Note: the PDK is modified. The flow below ran on IHP SG13G2 with a modified .lib file, in which the cells' delays, pin capacitances and power were randomly rescaled. The results are therefore not those of the original IHP SG13G2. The other PDK files (.lef, .gds, wire RC) are unchanged.

`src/rtl/mult_pkg.sv`:
```
// Shared encodings for the shift-add multiplier: controller states and datapath MUX selects.
package mult_pkg;

    typedef enum logic [1:0] {
        ST_IDLE = 2'd0,
        ST_LOAD = 2'd1,
        ST_RUN  = 2'd2,
        ST_DONE = 2'd3
    } state_t;

    localparam logic SEL_LOAD  = 1'b0;
    localparam logic SEL_SHIFT = 1'b1;
    localparam logic SEL_CLR   = 1'b0;
    localparam logic SEL_ADD   = 1'b1;

endpackage

```
`src/rtl/mult_iter_cnt.sv`:
```
// Shift-add iteration counter: clears on load, counts up to WIDTH and saturates there.
module mult_iter_cnt #(
    parameter int WIDTH = 4
) (
    input  logic clk,
    input  logic clr_n,
    input  logic clear,
    input  logic inc,
    output logic term
);

    localparam int CW = $clog2(WIDTH + 1);

    logic [CW-1:0] cnt;

    // NOTE: sequential state uses non-blocking assignments so every register samples pre-edge values.
    always_ff @(posedge clk or negedge clr_n) begin
        if (!clr_n) begin
            cnt <= '0;
        end else if (clear) begin
            cnt <= '0;
        end else if (inc && !term) begin
            cnt <= cnt + 1'b1;
        end
    end

    assign term = (cnt == CW'(WIDTH));

endmodule

```
`src/rtl/mult_seq_ctrl.sv`:
```
// Sequencer for the 4-bit shift-add multiplier datapath with start/busy/done handshake and abort.
// Define MULT_SEQ_CTRL_EARLY_EXIT_EN to leave RUN as soon as the B register reaches zero.
module mult_seq_ctrl
    import mult_pkg::*;
#(
    parameter int WIDTH = 4
) (
    input  logic clk,
    input  logic clr_n,
    input  logic start,
    input  logic abort,
    input  logic zero,
    input  logic lsb_b,
    output logic en_a,
    output logic ld_shift_a,
    output logic en_b,
    output logic ld_shift_b,
    output logic en_p,
    output logic ld_add_p,
    output logic busy,
    output logic done
);

`ifdef MULT_SEQ_CTRL_EARLY_EXIT_EN
    localparam bit EARLY = 1'b1;
`else
    localparam bit EARLY = 1'b0;
`endif

    state_t state;
    logic   term;
    logic   run_exit;

    assign run_exit = term | (EARLY & zero);

    mult_iter_cnt #(.WIDTH(WIDTH)) u_iter_cnt (
        .clk   (clk),
        .clr_n (clr_n),
        .clear (state == ST_LOAD),
        .inc   ((state == ST_RUN) && !run_exit),
        .term  (term)
    );

    // Abort overrides every transition, including a start seen in IDLE.
    always_ff @(posedge clk or negedge clr_n) begin
        if (!clr_n) begin
            state <= ST_IDLE;
        end else if (abort) begin
            state <= ST_IDLE;
        end else begin
            case (state)
                ST_IDLE: if (start) state <= ST_LOAD;
                ST_LOAD: state <= ST_RUN;
                ST_RUN:  if (run_exit) state <= ST_DONE;
                ST_DONE: state <= ST_IDLE;
            endcase
        end
    end

    // NOTE: every output gets a default before the case, so no latch is inferred.
    always_comb begin
        en_a       = 1'b0;
        ld_shift_a = SEL_LOAD;
        en_b       = 1'b0;
        ld_shift_b = SEL_LOAD;
        en_p       = 1'b0;
        ld_add_p   = SEL_CLR;
        case (state)
            ST_LOAD: begin
                en_a = 1'b1;
                en_b = 1'b1;
                en_p = 1'b1;
            end
            ST_RUN: begin
                if (!run_exit) begin
                    en_a       = 1'b1;
                    ld_shift_a = SEL_SHIFT;
                    en_b       = 1'b1;
                    ld_shift_b = SEL_SHIFT;
                    ld_add_p   = SEL_ADD;
                    en_p       = lsb_b;
                end
            end
            default: ;
        endcase
    end

    assign busy = (state == ST_LOAD) || (state == ST_RUN);
    assign done = (state == ST_DONE);

endmodule

```
`config.mk`:
```
export PLATFORM = ihp-sg13g2
export DESIGN_NAME = mult_seq_ctrl
export DESIGN_NICKNAME = d
export VERILOG_FILES = /design/src/rtl/mult_pkg.sv /design/src/rtl/mult_iter_cnt.sv /design/src/rtl/mult_seq_ctrl.sv
export SDC_FILE = /design/constraint.sdc
export NUM_CORES = 1
export LEC_CHECK = 0
export BUFFER_PORTS_ARGS = -buffer_cell sg13g2_buf_2
export CORE_AREA = 22 22 85 88
export DETAILED_ROUTE_END_ITERATION = 8
export DIE_AREA = 0 0 107 110
export GPL_TIMING_DRIVEN = 0
export LIB_FILES = /design/modified/sg13g2_stdcell_typ_1p20V_25C.lib
export PLACE_DENSITY_LB_ADDON = 0.1
export SYNTH_ARGS = -nofsm -noshare
export SYNTH_HDL_FRONTEND = slang
export SYNTH_SLANG_ARGS = --single-unit
```
`constraint.sdc`:
```
create_clock -name clk -period 0.8 [get_ports clk]
set_input_delay 0 -clock clk [delete_from_list [all_inputs] [get_ports clk]]
set_output_delay 0 -clock clk [all_outputs]
set_load 0.05 [all_outputs]
```
`ihp-sg13g2_excerpts/config.mk`:
```
# From ihp-sg13g2/config.mk (excerpt)
# A value set with ?= is a default, which the design's own settings replace.
export DONT_USE_CELLS += \
sg13g2_lgcp_1 \
sg13g2_sighold \
sg13g2_slgcp_1 \
sg13g2_dfrbp_2
export IO_PLACER_V ?= Metal2
export IO_PLACER_H ?= Metal3
export CORE_MARGIN ?= 17.5
export PLACE_DENSITY ?= 0.65
export MIN_ROUTING_LAYER    ?= Metal2
export MAX_ROUTING_LAYER    ?= Metal5
```
`ihp-sg13g2_excerpts/tech.lef`:
```
# From ihp-sg13g2/lef/sg13g2_tech.lef (excerpt)
LAYER Metal2
  TYPE ROUTING ;
  DIRECTION VERTICAL ;
  PITCH 0.48 ;
  WIDTH 0.20 ;
END Metal2
LAYER Metal3
  TYPE ROUTING ;
  DIRECTION HORIZONTAL ;
  PITCH 0.42 ;
  WIDTH 0.20 ;
END Metal3
LAYER Metal4
  TYPE ROUTING ;
  DIRECTION VERTICAL ;
  PITCH 0.48 ;
  WIDTH 0.20 ;
END Metal4
LAYER Metal5
  TYPE ROUTING ;
  DIRECTION HORIZONTAL ;
  PITCH 0.42 ;
  WIDTH 0.20 ;
END Metal5
# From ihp-sg13g2/lef/sg13g2_stdcell.lef (excerpt)
SITE CoreSite
  CLASS CORE ;
  SIZE 0.48 BY 3.78 ;
END CoreSite
```
`ihp-sg13g2_excerpts/setRC.tcl`:
```
# From ihp-sg13g2/setRC.tcl (excerpt)
# Resistance in kohm and capacitance in pF, per um of wire. Final timing uses extracted values instead.
set_layer_rc -layer Metal2 -resistance 2.53519E-03 -capacitance 1.69121E-04
set_layer_rc -layer Metal3 -resistance 1.54329E-03 -capacitance 1.82832E-04
set_layer_rc -layer Metal4 -resistance 6.31424E-04 -capacitance 1.66454E-04
set_layer_rc -layer Metal5 -resistance 6.84051E-04 -capacitance 8.57431E-05
set_wire_rc -signal -resistance 2.07259E-03 -capacitance 1.73072E-04
set_wire_rc -clock -resistance 2.48603E-03 -capacitance 1.44812E-04
```
`ihp-sg13g2_excerpts/modified/cells.lib`:
```
/* modified .lib: these are not the original PDK's values */
/* An excerpt, not the whole library; the values are the modified ones that the flow read. Cells:
   for some kinds of gate, the type with the most instances after synthesis of the first run. Some
   cells of the worst setup path after synthesis of the first run are included. Some of that path's
   arcs have their delay table, with only the index points near the path's slews and loads. Of an
   arc's conditions, only those that set its delay on the path are kept. Further tables are
   examples, with their first few index points only. Everything else is left out. */
/* /design/modified/sg13g2_stdcell_typ_1p20V_25C.lib (modified) */
library (sg13g2_stdcell_typ_1p20V_25C) {
  delay_model : table_lookup;
  capacitive_load_unit (1,pf);
  leakage_power_unit : "1pW";
  time_unit : "1ns";
  voltage_unit : "1V";
  nom_voltage : 1.2;
  power_lut_template (POWER_7x7ds1) {
    variable_1 : input_transition_time;
    variable_2 : total_output_net_capacitance;
  }
  lu_table_template (TIMING_DELAY_7x7ds1) {
    variable_1 : input_net_transition;
    variable_2 : total_output_net_capacitance;
  }
  power_lut_template (passive_POWER_7x1ds1) {
    variable_1 : input_transition_time;
  }
  cell (sg13g2_a21o_2) {
    area : 14.5152;
    pin (X) {
      direction : "output";
      function : "((A1*A2)+B1)";
      timing () {
        related_pin : "B1";
        timing_sense : positive_unate;
        timing_type : combinational;
        when : "(A1 * !A2)";
        cell_fall (TIMING_DELAY_7x7ds1) {
          index_1 ("0.0186, 0.0966, 0.174");
          index_2 ("0.001, 0.0468, 0.078");
          values ( \
            "0.0868065, 0.144739, 0.172883", \
            "0.112456, 0.170637, 0.198956", \
            "0.133642, 0.192702, 0.221083" \
          );
        }
      }
    }
    pin (A1) {
      direction : "input";
      capacitance : 0.00281177;
    }
    pin (A2) {
      direction : "input";
      capacitance : 0.00280561;
    }
    pin (B1) {
      direction : "input";
      capacitance : 0.00266607;
    }
  }
  cell (sg13g2_a21oi_1) {
    area : 9.072;
    cell_leakage_power : 69.831;
    pin (Y) {
      direction : "output";
      function : "!((A1*A2)+B1)";
    }
    pin (A1) {
      direction : "input";
      capacitance : 0.0029235;
    }
    pin (A2) {
      direction : "input";
      capacitance : 0.00295801;
    }
    pin (B1) {
      direction : "input";
      capacitance : 0.00279194;
    }
  }
  cell (sg13g2_and2_1) {
    area : 9.072;
    cell_leakage_power : 74.3094;
    pin (X) {
      direction : "output";
      function : "(A*B)";
      timing () {
        related_pin : "A";
        timing_sense : positive_unate;
        timing_type : combinational;
        cell_rise (TIMING_DELAY_7x7ds1) {
          index_1 ("0.0186, 0.0966");
          index_2 ("0.001, 0.0234, 0.039");
          values ( \
            "0.0457453, 0.0932066, 0.123362", \
            "0.0679562, 0.116089, 0.146192" \
          );
        }
      }
    }
    pin (A) {
      direction : "input";
      capacitance : 0.0019832;
    }
    pin (B) {
      direction : "input";
      capacitance : 0.00197817;
    }
  }
  cell (sg13g2_buf_1) {
    area : 7.2576;
    cell_leakage_power : 46.3331;
    pin (X) {
      direction : "output";
      function : "A";
      timing () {
        related_pin : "A";
        timing_sense : positive_unate;
        timing_type : combinational;
        cell_rise (TIMING_DELAY_7x7ds1) {
          index_1 ("0.0186, 0.0966, 0.174");
          index_2 ("0.001, 0.0234, 0.039");
          values ( \
            "0.0337966, 0.0784142, 0.108046", \
            "0.0564225, 0.101475, 0.131155", \
            "0.0705758, 0.11613, 0.145753" \
          );
        }
      }
    }
    pin (A) {
      direction : "input";
      capacitance : 0.00217285;
    }
  }
  cell (sg13g2_dfrbpq_1) {
    area : 48.9888;
    cell_leakage_power : 413.518;
    pin (Q) {
      direction : "output";
      function : "IQ";
      timing () {
        related_pin : "CLK";
        timing_sense : non_unate;
        timing_type : rising_edge;
        cell_fall (TIMING_DELAY_7x7ds1) {
          index_1 ("0.0186, 0.0966");
          index_2 ("0.001, 0.0234, 0.039");
          values ( \
            "0.101828, 0.138018, 0.160862", \
            "0.12665, 0.162923, 0.185858" \
          );
        }
      }
    }
    pin (CLK) {
      direction : "input";
      capacitance : 0.00207726;
      internal_power () {
        rise_power (passive_POWER_7x1ds1) {
          index_1 ("0.0186, 0.0966, 0.174");
          values ( \
            "0.0115991, 0.0111935, 0.0112212" \
          );
        }
      }
    }
    pin (D) {
      direction : "input";
      capacitance : 0.00106471;
    }
    pin (RESET_B) {
      direction : "input";
      capacitance : 0.00381499;
    }
    ff (IQ,IQN) {
      clear : "RESET_B'";
      clocked_on : "CLK";
      next_state : "D";
    }
  }
  cell (sg13g2_inv_2) {
    area : 7.2576;
    cell_leakage_power : 104.543;
    pin (Y) {
      direction : "output";
      function : "!(A)";
      timing () {
        related_pin : "A";
        timing_sense : negative_unate;
        timing_type : combinational;
        cell_rise (TIMING_DELAY_7x7ds1) {
          index_1 ("0.0186, 0.0966");
          index_2 ("0.001, 0.0468");
          values ( \
            "0.0164513, 0.0775579", \
            "0.0309704, 0.116579" \
          );
        }
      }
    }
    pin (A) {
      direction : "input";
      capacitance : 0.00527764;
    }
  }
  cell (sg13g2_nand2b_2) {
    area : 14.5152;
    pin (Y) {
      direction : "output";
      function : "!(!A_N*B)";
      timing () {
        related_pin : "A_N";
        timing_sense : positive_unate;
        timing_type : combinational;
        cell_fall (TIMING_DELAY_7x7ds1) {
          index_1 ("0.0186, 0.0966, 0.174");
          index_2 ("0.001, 0.0468, 0.078");
          values ( \
            "0.0640023, 0.143057, 0.19378", \
            "0.0930141, 0.17224, 0.223028", \
            "0.11289, 0.19309, 0.243897" \
          );
        }
      }
    }
    pin (A_N) {
      direction : "input";
      capacitance : 0.00164976;
    }
    pin (B) {
      direction : "input";
      capacitance : 0.00421174;
    }
  }
  cell (sg13g2_nand3_1) {
    area : 9.072;
    cell_leakage_power : 42.7206;
    pin (Y) {
      direction : "output";
      function : "!(A*B*C)";
    }
    pin (A) {
      direction : "input";
      capacitance : 0.00215983;
    }
    pin (B) {
      direction : "input";
      capacitance : 0.00225712;
    }
    pin (C) {
      direction : "input";
      capacitance : 0.00223438;
    }
  }
  cell (sg13g2_nor2b_1) {
    area : 9.072;
    cell_leakage_power : 71.6419;
    pin (Y) {
      direction : "output";
      function : "!(A+!B_N)";
      timing () {
        related_pin : "A";
        timing_sense : negative_unate;
        timing_type : combinational;
        cell_rise (TIMING_DELAY_7x7ds1) {
          index_1 ("0.0186, 0.0966");
          index_2 ("0.001, 0.0234");
          values ( \
            "0.0360284, 0.17145", \
            "0.0594192, 0.207427" \
          );
        }
      }
      internal_power () {
        related_pin : "B_N";
        rise_power (POWER_7x7ds1) {
          index_1 ("0.0186, 0.0966");
          index_2 ("0.001, 0.0234, 0.039");
          values ( \
            "0.00340536, 0.0035359, 0.00352658", \
            "0.0033276, 0.00349469, 0.00356781" \
          );
        }
      }
    }
    pin (A) {
      direction : "input";
      capacitance : 0.00277731;
    }
    pin (B_N) {
      direction : "input";
      capacitance : 0.00215263;
    }
  }
  cell (sg13g2_o21ai_1) {
    area : 9.072;
    cell_leakage_power : 79.7832;
    pin (Y) {
      direction : "output";
      function : "!((A1+A2)*B1)";
      timing () {
        related_pin : "A2";
        timing_sense : negative_unate;
        timing_type : combinational;
        cell_rise (TIMING_DELAY_7x7ds1) {
          index_1 ("0.0186, 0.0966, 0.174");
          index_2 ("0.0234, 0.039, 0.0648, 0.108");
          values ( \
            "0.205546, 0.307549, 0.476053, 0.757391", \
            "0.239392, 0.34173, 0.510346, 0.792332", \
            "0.272455, 0.375209, 0.543862, 0.825842" \
          );
        }
      }
      internal_power () {
        related_pin : "B1";
        rise_power (POWER_7x7ds1) {
          index_1 ("0.0186, 0.0966");
          index_2 ("0.001, 0.0234, 0.039");
          values ( \
            "0.00257195, 0.00335189, 0.00334031", \
            "0.00233903, 0.00299344, 0.00305262" \
          );
        }
      }
    }
    pin (A1) {
      direction : "input";
      capacitance : 0.00252866;
    }
    pin (A2) {
      direction : "input";
      capacitance : 0.00250545;
    }
    pin (B1) {
      direction : "input";
      capacitance : 0.00240722;
    }
  }
}
```
The following results are with the modified .lib, not the original.
The excerpt's cells in the synthesized netlist of the first run
Instances and area
  dfrbpq_1: number 5, area of all instances 244.9 um2
  nor2b_1: number 4, area of all instances 36.3 um2
  o21ai_1: number 4, area of all instances 36.3 um2
  a21oi_1: number 3, area of all instances 27.2 um2
  nand3_1: number 3, area of all instances 27.2 um2
  buf_1: number 3, area of all instances 21.8 um2
  and2_1: number 2, area of all instances 18.1 um2
  a21o_2: number 1, area of all instances 14.5 um2
  nand2b_2: number 1, area of all instances 14.5 um2
  inv_2: number 1, area of all instances 7.3 um2
  types not in the excerpt (7): number 9, area of all instances 90.7 um2
  all cells: number 36, area of all instances 538.9 um2

Cell delays on the worst setup path before layout of the first run
OpenSTA, ideal clock, no wires.
Launch
  path type: flip-flop to output port
  clock arrival at the launching flip-flop: 0.0000 ns
Arcs
  dfrbpq_1: arc CLK -> Q, transitions rise -> fall, input transition 0.0000 ns, fanout 8, load 0.0195 pF, arc delay 0.1258 ns, output arrival 0.1258 ns
  nand2b_2: arc A_N -> Y, transitions fall -> fall, input transition 0.0446 ns, fanout 4, load 0.0099 pF, arc delay 0.0890 ns, output arrival 0.2148 ns
  a21o_2: arc B1 -> X, transitions fall -> fall, input transition 0.0392 ns, fanout 4, load 0.0120 pF, arc delay 0.1076 ns, output arrival 0.3224 ns
  o21ai_1: arc A2 -> Y, transitions fall -> rise, input transition 0.0332 ns, fanout 1, load 0.0500 pF, arc delay 0.3858 ns, output arrival 0.7081 ns
End of the path
  data arrival time: 0.7081 ns
  required time: 0.8000 ns
  setup slack: 0.0919 ns

The following results are with the modified .lib, not the original.
==> impl_metrics.toml, run 1 <==
[setup_path]
reg2reg_depth = 5
required_ns = 0.80
crit_chain = "buf_1 > nand2b_2 > a21o_2 > o21ai_1 > buf_2"
critPathTopFamily = "buffers and inverters"
critPathKind = "flop to primary output"
cpPeakStageDelay_ns = 0.13
crit_start = "state[1]$_DFFE_PN0P_"
reg2reg_setup_slack_ns = 0.23
worstSetupEndpointType = "primary output"
worstReg2RegStart = "state[1]$_DFFE_PN0P_"
critical_path_buf_inv_count = 2
critical_path_arrival_ns = 0.69
endpoint = "en_p"
r2r-end = "state[0]$_DFFE_PN0P_"
crit_fanout = 8
cp_slowest_cell = "dfrbpq_1"
path_depth = 5
worstSetupStartpointType = "flop"

[clock_network]
post_cts_resized = 0
numCtsBuffers = 3
clk_latency_ns = 0.09
clk_pin_slew_ns = 0.03
clock_sinks = 5
h-tree-depth = 1
clockBufferDepth = 2
ctsHoldBuffers = 1
clockRootBuffer = "buf_2"
cts_tree = "done"
cts_setup_buffers = 0

[yosys]
yosys_warnings = 1
synthCells = 36
synth.ff_latch_count = 5
synth.area.top_cells = "dfrbpq_1, nor2b_1, o21ai_1, a21oi_1, nand3_1"
syn_area_um2 = 539
synth_top_cell_by_area = "dfrbpq_1"
ys_seq_area_share_pct = 45.5
syn_nets = 42
synth_cell_types = 17
postSynthAreaPerCell_um2 = 15.0
synth.top_cell.area_share_pct = 45.5

[pwr]
p_int_uw = 653
swShare_pct = 27.3
p_per_area_nw_per_um2 = 1270
clkPwrFrac_pct = 18.9
p_leak_nw = 87.0
combinationalPowerShare_pct = 28.1
seqPwrFrac_pct = 53.0
power_switching_uw = 245
ir_drop_mv = 4.19
total_power_uw = 897

[routing]
viasPerCell = 4.89
routed_wl_um = 1260
final_antenna_net_count = 0
wl_per_cell_um = 23.3
via_count = 264
dr.pass1.iters = 3
first_iter_violations = 9
drcViolationCount = 0

[sta]
setup-violations-final = 0
fin_worst_skew_ns = 0.00492
period_share_pct = 86.3
rsz0062_at_grt = "no"
worst_slew_pin_slew_ns = 0.0974
whs_ns = 0.0372
drv_slew = 0
finalSetupTns_ns = 0
fmax_mhz = 1450
fin_crit_ns = 0.691
slew-limit-headroom_pct = 96.1
finalHoldViolCount = 0
fanout_violations = 0

[global_route]
overflow = 0
antenna_found_initial = 0
grtUsageTotal_pct = 1.59
grt_pass1_wl_um = 1830
first_global_vias = 284
grt_max_degree = 9

[floorplanning]
start_util_pct = 13.3
dieArea_um2 = 11800
coreArea_um2 = 4040
die_height_um = 110
taps = 0
ioPinCount = 14
rows = 17
dieWidth_um = 107

[placement]
post-dp-hpwl_um = 975
gp_congestion = 0.506
port_buffers = 12

[run_status]
outcome = "complete, no violations"

[cells_and_area]
layout-drive-gt1-share_pct = 37.0
nNetsFinal = 61
final_cell_mix = "buf_2, buf_1, dfrbpq_1, o21ai_1, nor2b_1"
area_growth_pct = 31.0
fillers = 311
final_common_cell = "buf_2"
n_antenna_cell = 0

[flow_run]
drv_cap = 0

[worst_hold_path]
hp-class = "input port to async pin"
==> metrics by stage <==
step | cell area, um^2 | setup slack, ns | util, % | std cells
final | 706 | 0.109 | 17.5 | 54
after global routing | 706 | 0.0583 | 17.5 | 54
after CTS | 706 | 0.103 | 17.5 | 54
after floorplan | 539 | 0.0919 | - | 36
after global placement | 648 | 0.224 | 16.0 | 48
after detailed placement | 655 | 0.202 | 16.2 | 49
==> Yosys cell counts <==
master	instances
o21ai_1	4
nand3_1	3
a21oi_1	3
dfrbpq_1	5
a21o_2	1
inv_2	1
nand3b_1	1
nand2b_2	1
and2_1	2
inv_1	1
nor4_2	1
nor2b_1	4
nand2b_1	2
buf_1	3
nor2_2	1
nand2_1	2
nor2_1	1
==> worst min-delay path by stage <==
stage,slack (ns),start,to,cells past startpoint
after floorplan,0.04,abort,state[1]$_DFFE_PN0P_,1
after global placement,0.09,abort,state[1]$_DFFE_PN0P_,2
after detailed placement,0.08,abort,state[1]$_DFFE_PN0P_,2
after CTS,0.04,clr_n,u_iter_cnt.cnt[2]$_DFFE_PN0P_,1
after global routing,0.04,clr_n,u_iter_cnt.cnt[2]$_DFFE_PN0P_,1
final,0.04,clr_n,u_iter_cnt.cnt[2]$_DFFE_PN0P_,1
==> flip-flops by register name (all words and copies together), names as in the netlist <==
register,count
u_iter_cnt.cnt,3
state,2
==> cell type report <==
type	instances	area, um^2	share of cell area, %
Buffer	3	21.8	3.08
Sequential cell	5	245	34.7
Clock buffer	4	34.5	4.88
Timing Repair Buffer	14	132	18.8
Multi-Input combinational cell	26	259	36.8
Inverter	2	12.7	1.80
==> cells by family after synthesis <==
group                  count (synthesis)  share of synthesized area [%]
AND/OR/NAND/NOR                       18                           33.7
AO/OA/AOI/OAI                          8                           14.5
flip-flops                             5                           45.5
buffers and inverters                  5                           6.40
==> routing by layer <==
| layer | track usage, % | share of wire, % | wire length (um) | vias to the layer above |
|---|---|---|---|---|
| Metal1 | - | - | - | 157 |
| Metal2 | 3.84 | 59 | 739 | 107 |
| Metal4 | 0 | 0 | 0 | 0 |
| Metal3 | 2.64 | 41 | 521 | 0 |
| Metal5 | 0 | 0 | 0 | - |
==> power by group through the flow <==
| stage | Sequential (mW) | Combinational (mW) | Clock [mW] |
|---|---|---|---|
| global route | 0.484 | 0.270 | 0.180 |
| global placement | 0.487 | 0.244 | 0 |
| floorplan | 0.467 | 0.179 | 0 |
| finish | 0.476 | 0.252 | 0.170 |
| CTS | 0.477 | 0.255 | 0.171 |
| detailed placement | 0.480 | 0.250 | 0 |
Note: power is estimated with default switching activity, not from simulation.
==> run 2: changes to the inputs <==
--- a/config.mk
+++ b/config.mk
@@ -5,6 +5,8 @@
 export SDC_FILE = /design/constraint.sdc
 export NUM_CORES = 1
 export LEC_CHECK = 0
+export ABC_AREA = 1
+export ABC_CLOCK_PERIOD_IN_PS = 800
 export BUFFER_PORTS_ARGS = -buffer_cell sg13g2_buf_2
 export CORE_AREA = 22 22 85 88
 export DETAILED_ROUTE_END_ITERATION = 8
The following results are with the modified .lib, not the original.
==> run 2 against run 1 <==
First-iteration DRC count fell by 22%. Sequential power fell by 7.8%. Cell count rose by 11%. Routed wire length fell by 11%. Synthesized cell count rose by 19%. Via count rose by 3.4%.
==> impl_metrics.toml, run 2 <==
[run_status]
outcome = "complete, no violations"

[cells_and_area]
area_growth_pct = 29.0
nNetsFinal = 67
top_regs = "u_iter_cnt.cnt: 3 flops, state: 2 flops"
layout-drive-gt1-share_pct = 35.0
final_cell_mix = "buf_2, nand2_1, inv_1, nand3_1, dfrbpq_1"
final_util_pct = 17.6
largest_register_ffs = 3
top_register = "u_iter_cnt.cnt"
fillers = 312
final_common_cell = "buf_2"
n_antenna_cell = 0

[setup_path]
critical_path_arrival_ns = 0.59
endpoint = "en_p"
worstSetupEndpointType = "primary output"
worstSetupStartpointType = "flop"
required_ns = 0.80
cpPeakStageDelay_ns = 0.14
r2r-end = "u_iter_cnt.cnt[0]$_DFFE_PN0P_"
worstReg2RegStart = "state[0]$_DFFE_PN0P_"
reg2reg_depth = 7
reg2reg_setup_slack_ns = 0.32
crit_chain = "inv_4 > nand2_2 > inv_4 > nand2_2 > o21ai_1 > buf_2"
crit_start = "state[0]$_DFFE_PN0P_"
critPathKind = "flop to primary output"
crit_fanout = 5
cp_slowest_cell = "dfrbpq_1"

[routing]
first_iter_violations = 7
viasPerCell = 4.55
routed_wl_um = 1120
dr_wl_metal3_um = 469
final_antenna_net_count = 0
via_count = 273
metal4_length_um = 0
metal2Wirelength_um = 650
drcViolationCount = 0
dr.pass1.iters = 2
wl_per_cell_um = 18.7

[clock_network]
clk_latency_ns = 0.09
post_cts_resized = 0
h-tree-depth = 1
clock_sinks = 5
clk_pin_slew_ns = 0.02
clockBufferDepth = 2
clockRootBuffer = "buf_2"
cts_setup_buffers = 0
ctsHoldBuffers = 1
cts_tree = "done"
numCtsBuffers = 3

[sta]
fmax_mhz = 1690
fin_worst_skew_ns = 0.00198
slew-limit-headroom_pct = 95.1
finalHoldViolCount = 0
rsz0062_at_grt = "no"
setup-violations-final = 0
final.setup.worst_slack_ns = 0.209
drv_slew = 0
fanout_violations = 0
period_share_pct = 73.9
finalSetupTns_ns = 0
fin_crit_ns = 0.591
worst_slew_pin_slew_ns = 0.123

[pwr]
ir_drop_mv = 2.62
p_leak_nw = 87.0
power_switching_uw = 200
p_int_uw = 616
p_per_area_nw_per_um2 = 1150
clkPwrFrac_pct = 19.8
seqPwrFrac_pct = 53.8
swShare_pct = 24.5
combinationalPowerShare_pct = 26.4

[global_route]
grtUsageTotal_pct = 1.56
overflow = 0
grt_max_degree = 8
antenna_found_initial = 0
first_global_vias = 296
grt_pass1_wl_um = 1810

[yosys]
synth_cell_types = 14
yosys_warnings = 1
synth.area.top_cells = "dfrbpq_1, nand2_1, nand3_1, inv_1, buf_1"
syn_nets = 49
ys.flop_type = "dfrbpq_1"
synthTopCellsByCount = "nand2_1, inv_1, nand3_1, dfrbpq_1, buf_1"
synth_top_cell_by_area = "dfrbpq_1"
synth.ff_latch_count = 5
postSynthAreaPerCell_um2 = 12.8
synthCells = 43
synth.top_cell.area_share_pct = 44.6
synth_most_common_cell = "nand2_1"
ys_seq_area_share_pct = 44.6
syn_area_um2 = 550

[placement]
dpl_worst_slack_ns = 0.298
gp_congestion = 0.472
post-dp-hpwl_um = 980
port_buffers = 12

[floorplanning]
taps = 0
rows = 17
start_util_pct = 13.6
coreArea_um2 = 4040
ioPinCount = 14
die_height_um = 110
dieWidth_um = 107
dieArea_um2 = 11800

[worst_hold_path]
hp-class = "input port to async pin"

[flow_run]
drv_cap = 0
## run 2: final cells by class
type / instances / area (um^2) / share of cell area, %
repair buffers: 13 / 125 / 17.6
plain buffers: 3 / 21.8 / 3.07
clock buffers: 4 / 34.5 / 4.86
inverters: 10 / 67.1 / 9.46
multi-input cells: 25 / 216 / 30.4
flip-flops and latches: 5 / 245 / 34.5
## run 2: kinds of logic after synthesis
| logic type | count (synthesis) | synth area share (%) |
|---|---|---|
| simple gates | 23 | 36.0 |
| buf+inv | 13 | 16.2 |
| compound gates | 2 | 3.30 |
| flops | 5 | 44.6 |
## run 2: how the worst min path moves through the flow
stage / from / end / slack, ns / depth (start not counted)
2_1_floorplan: abort / state[1]$_DFFE_PN0P_ / 0.04 / 1
3_3_place_gp: abort / state[1]$_DFFE_PN0P_ / 0.09 / 2
3_5_place_dp: abort / state[1]$_DFFE_PN0P_ / 0.09 / 2
4_1_cts: clr_n / u_iter_cnt.cnt[1]$_DFFE_PN0P_ / 0.04 / 1
5_1_grt: clr_n / u_iter_cnt.cnt[0]$_DFFE_PN0P_ / 0.04 / 1
6_report: clr_n / u_iter_cnt.cnt[1]$_DFFE_PN0P_ / 0.04 / 1
## run 2: critical path, delay by kind of cell (launching register included)
family / cells / cell delay, ns
AOI/OAI and AO/OA: 1 / 0.09
buffers and inverters: 3 / 0.16
DFF: 1 / 0.14
and+or+nand+nor: 2 / 0.11
## run 2: layer usage
metal   vias to the layer above  GRT usage (%)  share of wire [%]
Metal1                      163              -                  -
Metal2                      110           3.31                 58
Metal3                        0           2.96                 42
Metal4                        0              0                  0
Metal5                        -              0                  0
## run 2: stage by stage
| step | power (mW) | instances | hold WS, ns | cell area [um^2] |
|---|---|---|---|---|
| after global routing | 0.859 | 60 | 0.0379 | 709 |
| after CTS | 0.828 | 60 | 0.0394 | 709 |
| final | 0.816 | 60 | 0.0391 | 709 |
| after global placement | 0.664 | 55 | 0.0895 | 659 |
| after detailed placement | 0.659 | 55 | 0.0888 | 659 |
| after floorplan | 0.588 | 43 | 0.0352 | 550 |
## run 2: power by group through the flow
| stage | Combinational [mW] | Sequential (mW) | Clock (mW) |
|---|---|---|---|
| final | 0.216 | 0.439 | 0.161 |
| after global routing | 0.239 | 0.441 | 0.178 |
| after CTS | 0.222 | 0.440 | 0.167 |
| after detailed placement | 0.217 | 0.442 | 0 |
| after global placement | 0.220 | 0.444 | 0 |
| after floorplan | 0.151 | 0.436 | 0 |
